### src/rtl/spram_arbiter.sv
// Two-port arbiter in front of a single-port RAM: fetch (p0) and load/store (p1).
// Latency: grant same cycle, response (read data or write ack) one cycle after grant.
// Backpressure: requesters hold until gnt; responses are never stalled.
module spram_arbiter #(
    parameter int AddrBusWidth = 32,
    parameter int DataBusWidth = 32,
    parameter bit RoundRobin   = 1'b1
) (
    input  logic                    clk,
    input  logic                    rst,
    input  logic                    p0_req,
    input  logic                    p0_we,
    input  logic [AddrBusWidth-1:0] p0_addr,
    input  logic [DataBusWidth-1:0] p0_wdata,
    output logic                    p0_gnt,
    output logic                    p0_rvalid,
    output logic [DataBusWidth-1:0] p0_rdata,
    input  logic                    p1_req,
    input  logic                    p1_we,
    input  logic [AddrBusWidth-1:0] p1_addr,
    input  logic [DataBusWidth-1:0] p1_wdata,
    output logic                    p1_gnt,
    output logic                    p1_rvalid,
    output logic [DataBusWidth-1:0] p1_rdata,
    output logic                    mem_re,
    output logic                    mem_we,
    output logic [AddrBusWidth-1:0] mem_addr,
    output logic [DataBusWidth-1:0] mem_wdata,
    input  logic [DataBusWidth-1:0] mem_rdata
);

    logic last_gnt_q, last_gnt_d;
    logic resp_vld_q, resp_vld_d;
    logic resp_port_q, resp_port_d;
    logic resp_we_q, resp_we_d;
    logic p0_wins;
    logic any_gnt;
    logic sel_we;
    logic [DataBusWidth-1:0] rdata_sel;

    always_comb begin
        // last_gnt_q=1 means port 1 won most recently, so port 0 takes the next contention
        p0_wins   = ~p1_req | (RoundRobin == 1'b0) | last_gnt_q;
        p0_gnt    = p0_req & p0_wins;
        p1_gnt    = p1_req & ~p0_gnt;
        any_gnt   = p0_gnt | p1_gnt;

        mem_addr  = '0;
        mem_wdata = '0;
        sel_we    = 1'b0;
        if (p0_gnt) begin
            mem_addr  = p0_addr;
            mem_wdata = p0_wdata;
            sel_we    = p0_we;
        end else if (p1_gnt) begin
            mem_addr  = p1_addr;
            mem_wdata = p1_wdata;
            sel_we    = p1_we;
        end
        mem_we = any_gnt & sel_we;
        mem_re = any_gnt & ~sel_we;

        last_gnt_d  = any_gnt ? p1_gnt : last_gnt_q;
        resp_vld_d  = any_gnt;
        resp_port_d = any_gnt ? p1_gnt : resp_port_q;
        resp_we_d   = any_gnt ? sel_we : resp_we_q;

        // writes are acknowledged with zero data
        rdata_sel = resp_we_q ? '0 : mem_rdata;
        p0_rvalid = resp_vld_q & ~resp_port_q;
        p1_rvalid = resp_vld_q & resp_port_q;
        p0_rdata  = p0_rvalid ? rdata_sel : '0;
        p1_rdata  = p1_rvalid ? rdata_sel : '0;
    end

    always_ff @(posedge clk or negedge rst) begin
        if (!rst) begin
            last_gnt_q  <= 1'b1;
            resp_vld_q  <= 1'b0;
            resp_port_q <= 1'b0;
            resp_we_q   <= 1'b0;
        end else begin
            last_gnt_q  <= last_gnt_d;
            resp_vld_q  <= resp_vld_d;
            resp_port_q <= resp_port_d;
            resp_we_q   <= resp_we_d;
        end
    end

    a_one_gnt: assert property (@(posedge clk) disable iff (!rst) !(p0_gnt && p1_gnt));
    a_gnt0_req: assert property (@(posedge clk) disable iff (!rst) p0_gnt |-> p0_req);
    a_gnt1_req: assert property (@(posedge clk) disable iff (!rst) p1_gnt |-> p1_req);
    a_rv0: assert property (@(posedge clk) disable iff (!rst) p0_rvalid |-> $past(p0_gnt));
    a_rv1: assert property (@(posedge clk) disable iff (!rst) p1_rvalid |-> $past(p1_gnt));

endmodule

### config.mk
export PLATFORM = ihp-sg13g2
export DESIGN_NAME = spram_arbiter
export DESIGN_NICKNAME = d
export VERILOG_FILES = /design/src/rtl/spram_arbiter.sv
export SDC_FILE = /design/constraint.sdc
export NUM_CORES = 1
export LEC_CHECK = 0
export ABC_AREA = 1
export BUFFER_PORTS_ARGS = -buffer_cell sg13g2_buf_2
export CORE_ASPECT_RATIO = 0.9
export CORE_MARGIN = 20
export CORE_UTILIZATION = 31
export CTS_CLUSTER_DIAMETER = 50
export CTS_CLUSTER_SIZE = 5
export DETAILED_ROUTE_END_ITERATION = 10
export PLACE_DENSITY = 0.82
export SETUP_SLACK_MARGIN = 0.02
export SYNTH_ARGS = -nofsm -noshare
export SYNTH_HDL_FRONTEND = slang
export SYNTH_SLANG_ARGS = --single-unit
export TNS_END_PERCENT = 5
### constraint.sdc
create_clock -name clk -period 0.8 [get_ports clk]
set_input_delay 0 -clock clk [delete_from_list [all_inputs] [get_ports clk]]
set_output_delay 0 -clock clk [all_outputs]
set_load 0.02 [all_outputs]
==> qor.csv, run 1 <==
metric,value,unit
status,"finished, violations left",
violations,negative setup slack,
slowest_stage,dfrbpq_2,
r2r-start,last_gnt_q$_DFFE_PN1P_,
die_w,141,um
grt_max_degree,9,
slew_viol_final,0,
avgRoutedWirePerCell,25.0,um
die_y,131,um
die-area,18300,um2
power_density,362,nW/um2
synth_area_per_cell,8.30,um2
yosysWarnings,1,
synth_comb_area_leader,simple AND/OR/NAND/NOR gates,
fmax,1050,MHz
cp_data_required_time,0.80,ns
synth.area.mux_share,0,%
path_cells,inv_2 -> a21oi_2 -> buf_8 -> buf_8 -> nand2_1 -> o21ai_1 -> buf_2,
hold_viol,0,
postCtsHoldBufs,0,
nNetsFinal,839,
htreeDepth,1,
ir_worst_vdd,4.59,mV
yosysTopAreaCellShare,20.9,%
crit_path_max_fanout,7,
syn_inst,340,
skew,0.00128,ns
crit_start,last_gnt_q$_DFFE_PN1P_,
place_area,5740,um2
grt_pass1_wl,23.6,mm
finalSetupViolations,126,
root_buffer,buf_4,
clk_latency,0.15,ns
ys_types,15,
synth-simple-area-share,40.5,%
core,8720,um2
synth_compound_area_share,21.7,%
clkSlewWorstSetupHoldPaths,0.03,ns
drv_fanout,0,
start_kind,register,
remaining_drc_errors,0,
taps,0,
relSlewSlack,94.2,%
yosysTopAreaCell,o21ai_1,
r2r_setup_slack,0.08,ns
drt_wl_total,16.8,mm
firstDrtPassIters,4,
final_cells,671,
synth_most_common_cell,inv_1,
design_area,6170,um2
path_common_cell,buf_8,
start_util,32.3,%
synth_area_leaders,"o21ai_1 (21%), nor3_1 (21%), inv_1 (20%)",
tightest_slew,0.146,ns
synth.cell_area,2820,um2
drv_cap,0,
synth_common_cells,"inv_1 (102), nand2_1 (68), o21ai_1 (65)",
ys.flop_type,dfrbpq_1,
crit_path_end_kind,primary output,
fin_crit_sh,120,%
endpoint,mem_addr[0],
reg2reg_depth,5,
avgViaCountPerCell,4.81,
hp-class,in -> async,
port-buffer-count,299,
crit_type,reg -> out,
finalWorstSetupSlack,-0.156,ns
synth-xor-area-share,0,%
drt_iter0_drc,153,
yosysSeqAreaShare,6.95,%
area_delta_synth_final,119,%
synth_fp_nets,506,
worstPathArrival,0.96,ns
antenna_found_initial,0,
clkSinkCount,4,
critPathBufInv,4,
rows,23,
dp_hpwl,15.2,mm
max_stage_delay,0.19,ns
ios,300,
final_util,70.8,%
layout-drive-gt1-share,57.7,%
via_count,3228,
grt_pass1_vias,3158,
p_leak,211,nW
critPathTopFamily,buffers and inverters,
diodes,0,
grt_use_total,11.8,%
whs,0.0473,ns
layout.area.seq,201,um2
post-route-min-period,0.956,ns
r2r_end,resp_we_q$_DFFE_PN0P_,
cts_inserted_buffers,3,
cts_tree,done,
nFillCells,486,
clock_path_buffers,2,
place_inst,664,
place_congestion,0.641,
multi_input_area,1880,um2
ant_nets,0,
rsz0062_at_grt,yes,
ys_ff_latch,4,
overflow,0,
path_depth,7,
-- placed cells by master (no fill, tap or decap), drive strengths merged --
cell,n
nand2,71
o21ai,65
dfrbpq,4
nor2,1
buf,358
nor3,64
nand3,2
inv,103
nor2b,1
a21oi,2
-- state kept, by name, summed over array words and instances, names as in the netlist --
name,flops
resp_vld_q,1
resp_we_q,1
last_gnt_q,1
resp_port_q,1
-- report_power, final --
group	switching, mW	total (mW)	internal, mW
sequential	0.0103	0.300	0.289
clock	0.0505	0.187	0.136
combinational	0.955	1.75	0.796
-- final cells by class --
class                      instances  share of cell area, %
clock buffer                       3                  0.705
multi-input combinational        206                   30.5
sequential                         4                   3.26
inverter                         103                   9.14
timing repair buffer             355                   56.4
-- per-layer routing --
layer   GRT usage (%)  vias up  wire, um
Metal1              -     1693         -
Metal2           28.3     1432      8420
Metal3           19.5       99      7810
Metal4          0.151        4       560
Metal5              0        -         5
-- worst min-delay path by stage --
stage               from                      end  cells past startpoint
CTS                  rst     resp_vld_q$_DFF_PN0_                      1
global placement     rst  resp_port_q$_DFFE_PN0P_                      1
detailed placement   rst     resp_vld_q$_DFF_PN0_                      1
floorplan            rst   last_gnt_q$_DFFE_PN1P_                      0
global route         rst  resp_port_q$_DFFE_PN0P_                      1
finish               rst  resp_port_q$_DFFE_PN0P_                      1
-- timing repair --
| item | 4_1_cts | 5_1_grt |
|---|---|---|
| setup buffers | 4 | 0 |
| pin swaps | 2 | 3 |
| setup endpoints to repair | 133 | 134 |
| resized for setup | 46 | 31 |
-- per-stage QoR --
stage               worst slack, ns  power (mW)  setup TNS, ns
floorplan                    0.0542        1.08              0
global placement            -0.0203        1.87         -0.159
detailed placement          -0.0898        1.90          -1.18
CTS                          -0.178        2.19         -13.20
global route                 -0.229        2.37         -19.27
finish                       -0.156        2.24         -10.59
-- cells by family (layout without fill, tap and decap cells) --
kind of cell	Yosys count	in the layout
flip-flops	4	4
buffers and inverters	130	461
AND/OR/NAND/NOR	139	139
AO/OA/AOI/OAI	67	67
Power figures use the tool's default switching activity.
==> inputs of run 2 (changes only) <==
Settings changed: CORE_UTILIZATION 31 to 32, CTS_BUF_LIST set to sg13g2_buf_2 sg13g2_buf_4 sg13g2_buf_8, PLACE_DENSITY 0.82 to 0.85.
==> run 2 against run 1 <==
The flow still finishes with violations (negative setup slack). Largest cell class unchanged. Cell count down 0.89%. Worst hold slack got worse by 0.0039 ns. Critical endpoint is now mem_wdata[22]. Core utilization up 6.2 points. Highest routed layer is now Metal4. Clock skew decreased by 0.00075 ns. Sequential share of layout area shrank 0.067 points.
==> qor.csv, run 2 (synthesis results as in run 1) <==
metric,value,unit,change
grt_pass1_wl,23.6,mm,+0.21%
firstDrtPassIters,5,,+1
max_stage_delay,0.20,ns,about the same
post-route-min-period,0.976,ns,+0.0198 ns
die_y,129,um,-1.1%
design_area,6300,um2,+2.1%
overflow,0,,unchanged
place_congestion,0.681,,+6.2%
skew,0.000533,ns,-0.000747 ns
crit_start,last_gnt_q$_DFFE_PN1P_,,
die_w,139,um,-1.1%
taps,0,,unchanged
grtUsagemetal2,28.9,%,+0.62 points
r2r_setup_slack,0.06,ns,-0.02 ns
r2r_end,resp_we_q$_DFFE_PN0P_,,
grt_max_degree,9,,unchanged
fin_tns_setup,-10.74,ns,-0.148 ns
endpoint,mem_wdata[22],,
final_cell_mix,"buf_2 (312), inv_1 (101), o21ai_1 (65)",,
grtUsagemetal3,21.0,%,+1.5 points
start_kind,register,,
path_common_cell,buf_2,,
clkSlewWorstSetupHoldPaths,0.03,ns,about the same
rows,22,,-4.3%
rsz0062_at_grt,yes,,
grt_pass1_vias,3125,,-1.0%
drt_iter0_drc,185,,+21%
critPathTopFamily,buffers and inverters,,
path_cells,inv_4 -> a21oi_2 -> buf_2 -> buf_2 -> nand2_1 -> o21ai_1 -> buf_2,,
tightest_slew,0.138,ns,-0.00753 ns
p_leak,187,nW,-12%
remaining_drc_errors,0,,unchanged
power_density,365,nW/um2,+0.72%
die-area,17900,um2,-2.2%
place_area,5720,um2,-0.38%
status,"finished, violations left",,
final_common_cell,buf_2,,
area_delta_synth_final,123,%,
slew_viol_final,0,,unchanged
hp-class,in -> async,,
drv_fanout,0,,unchanged
cts_tree,done,,
dp_hpwl,15.0,mm,-0.93%
place_inst,657,,-1.1%
crit_type,reg -> out,,
relSlewSlack,94.5,%,+0.30 points
cp_data_required_time,0.80,ns,about the same
path_depth,7,,unchanged
layout-drive-gt1-share,60.3,%,+2.6 points
core,8180,um2,-6.2%
avgViaCountPerCell,5.03,,+4.7%
clock_path_buffers,2,,unchanged
htreeDepth,1,,unchanged
reg2reg_depth,5,,unchanged
finalSetupViolations,119,,-5.6%
cts_inserted_buffers,3,,unchanged
diodes,0,,unchanged
ir_worst_vdd,2.49,mV,-46%
port-buffer-count,299,,unchanged
nNetsFinal,833,,-0.72%
crit_path_end_kind,primary output,,
worstPathArrival,0.98,ns,+0.02 ns
violations,negative setup slack,,
critPathBufInv,4,,unchanged
r2r-start,last_gnt_q$_DFFE_PN1P_,,
power,2.30,mW,+2.8%
clkSinkCount,4,,unchanged
whs,0.0434,ns,-0.00392 ns
slowest_stage,dfrbpq_2,,
grt_use_total,12.2,%,+0.49 points
busiest_layer,Metal2,,
ios,300,,unchanged
finalWorstSetupSlack,-0.176,ns,-0.0198 ns
metal4_usage,0.135,%,-0.016 points
fin_crit_sh,122,%,+2.5 points
clk_latency,0.15,ns,about the same
fmax,1020,MHz,-2.0%
drv_cap,0,,unchanged
ant_nets,0,,unchanged
drt_wl_total,17.4,mm,+3.8%
antenna_found_initial,0,,unchanged
avgRoutedWirePerCell,26.2,um,+4.7%
start_util,34.5,%,+2.1 points
hold_viol,0,,unchanged
crit_path_max_fanout,6,,-1
root_buffer,buf_4,,
final_cells,665,,-0.89%
via_count,3348,,+3.7%
[run 2: cell count changes in the layout (fill, tap and decap cells not counted)]
cell     change
buf_16       +4
buf_2        -5
inv_4        +1
nand2_1     -13
buf_1        -7
buf_8        -4
buf_4        +6
nand2_2     +13
inv_2        -1
[run 2: worst min path at each step]
stage,endpoint,slack (ns),cells past startpoint
final,resp_we_q$_DFFE_PN0P_,0.04,1
after global routing,resp_port_q$_DFFE_PN0P_,0.03,1
after CTS,resp_vld_q$_DFF_PN0_,0.04,1
after detailed placement,resp_port_q$_DFFE_PN0P_,0.20,1
after global placement,resp_port_q$_DFFE_PN0P_,0.20,1
after floorplan,last_gnt_q$_DFFE_PN1P_,0.1,0
[run 2: routing by layer]
metal | part of all wire, % | wire [um]
Metal5 | 0 | 0
Metal4 | 4.5 | 791
Metal3 | 49 | 8530
Metal2 | 46 | 8110
[run 2: final cells by class]
| type | count | area, um2 |
|---|---|---|
| Clock buffer | 3 | 43.5 |
| Fill cell | 374 | 1880 |
| Inverter | 103 | 568 |
| Multi-Input combinational cell | 206 | 1930 |
| Sequential cell | 4 | 201 |
| Timing Repair Buffer | 349 | 3560 |
[run 2: stage by stage]
stage               utilization [%]  setup WS, ns
floorplan                         -        0.0542
global placement               69.9      -0.00151
detailed placement             69.9       -0.0586
CTS                            74.5        -0.176
global route                   77.0        -0.242
finish                         77.0        -0.176
[run 2: timing repair]
action	4_1_cts	5_1_grt
hold buffers	0	0
setup buffers	5	0
endpoints found under the setup margin	128	131
pin swaps	3	1
endpoints found under the hold margin	0	0
gates resized for setup	51	39
[run 2: where the power goes]
group / internal, mW / switching [mW]
Clock: 0.136 / 0.0511
Combinational: 0.833 / 0.980
Sequential: 0.289 / 0.0114
==> inputs of run 3 (changes only) <==
Settings changed: TNS_END_PERCENT 5 to 20.
Clock period 0.8 ns to 1 ns, I/O delays scaled along.
==> run 3 against run 2 <==
The run now ends clean. Sequential power fell by 21%. Cell count fell by 0.15%. Non-clock buffer count fell by 1. Worst hold slack improved by 0.0032 ns. Via count fell by 6.2%. Critical path type unchanged.
==> qor.csv, run 3 (synthesis results as in run 1) <==
metric,value,unit,change
grt_pass1_wl,22.9,mm,-3.1%
fin_crit_sh,97.5,%,
die_w,139,um,unchanged
clk_latency,0.15,ns,about the same
whs,0.0466,ns,+0.00319 ns
diodes,0,,unchanged
remaining_drc_errors,0,,unchanged
clkSlewWorstSetupHoldPaths,0.03,ns,about the same
power_density,289,nW/um2,-21%
grt_use_total,11.8,%,-0.45 points
crit_type,reg -> out,,
busiest_layer,Metal2,,
place_area,5590,um2,-2.2%
dp_hpwl,15.0,mm,-0.12%
skew,0.00376,ns,+0.00323 ns
grtUsagemetal3,20.9,%,-0.058 points
ios,300,,unchanged
via_count,3139,,-6.2%
drv_cap,0,,unchanged
fmax,1030,MHz,
final_cell_mix,"buf_2 (310), inv_1 (102), nand2_1 (65), o21ai_1 (65), nor3_1 (64)",,
clock_path_buffers,2,,unchanged
post-route-min-period,0.975,ns,
grtUsagemetal2,26.6,%,-2.4 points
metal4_usage,0.460,%,+0.32 points
fin_tns_setup,0,ns,+10.74 ns
design_area,5810,um2,-7.8%
avgRoutedWirePerCell,24.9,um,-4.9%
final_common_cell,buf_2,,
postCtsHoldBufs,0,,unchanged
tightest_slew,0.157,ns,+0.0189 ns
status,"finished, final reports clean",,
area_delta_synth_final,106,%,
core,8180,um2,unchanged
p_leak,197,nW,+5.6%
crit_path_max_fanout,8,,+2
overflow,0,,unchanged
start_util,34.5,%,unchanged
post-place-ws,0.0974,ns,+0.156 ns
slew_viol_final,0,,unchanged
root_buffer,buf_4,,
worstPathArrival,0.98,ns,about the same
place_congestion,0.684,,+0.37%
die-area,17900,um2,unchanged
hold_viol,0,,unchanged
drt_wl_total,16.5,mm,-5.1%
firstDrtPassIters,4,,-1
ant_nets,0,,unchanged
taps,0,,unchanged
grt_pass1_vias,3071,,-1.7%
nNetsFinal,832,,-0.12%
port-buffer-count,299,,unchanged
die_y,129,um,unchanged
place_inst,654,,-0.46%
rows,22,,unchanged
antenna_found_initial,0,,unchanged
grt_max_degree,9,,unchanged
slowest_stage,dfrbpq_2,,
ir_worst_vdd,9.45,mV,+280%
layout-drive-gt1-share,49.8,%,-10 points
rsz0062_at_grt,yes,,
avgViaCountPerCell,4.73,,-6.1%
relSlewSlack,93.7,%,-0.76 points
hp-class,in -> async,,
htreeDepth,1,,unchanged
finalSetupViolations,0,,-100%
start_kind,register,,
drt_iter0_drc,203,,+9.7%
clkSinkCount,4,,unchanged
path_cells,nand2_2 -> nand2_2 -> buf_8 -> buf_2 -> o21ai_1 -> buf_2,,
cts_tree,done,,
finalWorstSetupSlack,0.0247,ns,+0.201 ns
crit_path_end_kind,primary output,,
cp_data_required_time,1.00,ns,+0.20 ns
drv_fanout,0,,unchanged
max_stage_delay,0.20,ns,about the same
final_cells,664,,-0.15%
cts_inserted_buffers,3,,unchanged
run 3: changes by cell type in the layout (fill, tap and decap cells not counted):
cell and change:
dfrbpq_2 -2, nand2_2 -37, buf_8 -5, nand2_1 +37
buf_16 -3, inv_1 +1, buf_1 +25, nor3_2 -4
inv_2 -1, buf_2 -2, nor3_1 +4, buf_4 -16
dfrbpq_1 +2
run 3: layout make-up:
type | instances | area, um2
repair buffers | 348 | 3240
fillers | 434 | 2370
multi-input cells | 206 | 1770
inverters | 103 | 566
flip-flops and latches | 4 | 198
clock buffers | 3 | 43.5
run 3: timing repair:
action	CTS	global route
gates cloned	0	0
setup buffers	4	3
pin swaps	1	1
resized for setup	16	9
endpoints found under the setup margin	50	71
run 3: final timing paths:
check | from | end | slack (ns) | depth (start not counted)
max | last_gnt_q$_DFFE_PN1P_ | mem_wdata[5] | 0.02 | 6
max in group asynchronous | rst | resp_port_q$_DFFE_PN0P_ | 0.93 | 1
max reg2reg | last_gnt_q$_DFFE_PN1P_ | resp_we_q$_DFFE_PN0P_ | 0.26 | 5
min in group clk | p1_we | resp_we_q$_DFFE_PN0P_ | 0.06 | 3
min | rst | resp_vld_q$_DFF_PN0_ | 0.05 | 1
min reg2reg | last_gnt_q$_DFFE_PN1P_ | last_gnt_q$_DFFE_PN1P_ | 0.32 | 2
run 3: report_power, final:
| group | internal [mW] | switching [mW] |
|---|---|---|
| sequential | 0.229 | 0.00802 |
| clock | 0.109 | 0.0431 |
| combinational | 0.559 | 0.732 |
| total | 0.897 | 0.783 |
run 3: per-stage QoR:
stage,utilization [%],total power [mW]
4_1_cts,69.8,1.65
3_3_place_gp,68.3,1.45
2_1_floorplan,-,0.863
5_1_grt,71.0,1.79
6_report,71.0,1.68
3_5_place_dp,68.3,1.48
run 3: layer usage:
metal / vias to the layer above / wire length (um)
Metal4: 0 / 572
Metal1: 1684 / -
Metal5: - / 0
Metal2: 1369 / 7580
Metal3: 86 / 8390
run 3: worst max-delay path, delay by kind of cell, from the launching register on:
family | cells | cell delay (ns)
buf+inv | 3 | 0.36
compound gates | 1 | 0.13
simple gates | 2 | 0.13
flops | 1 | 0.20
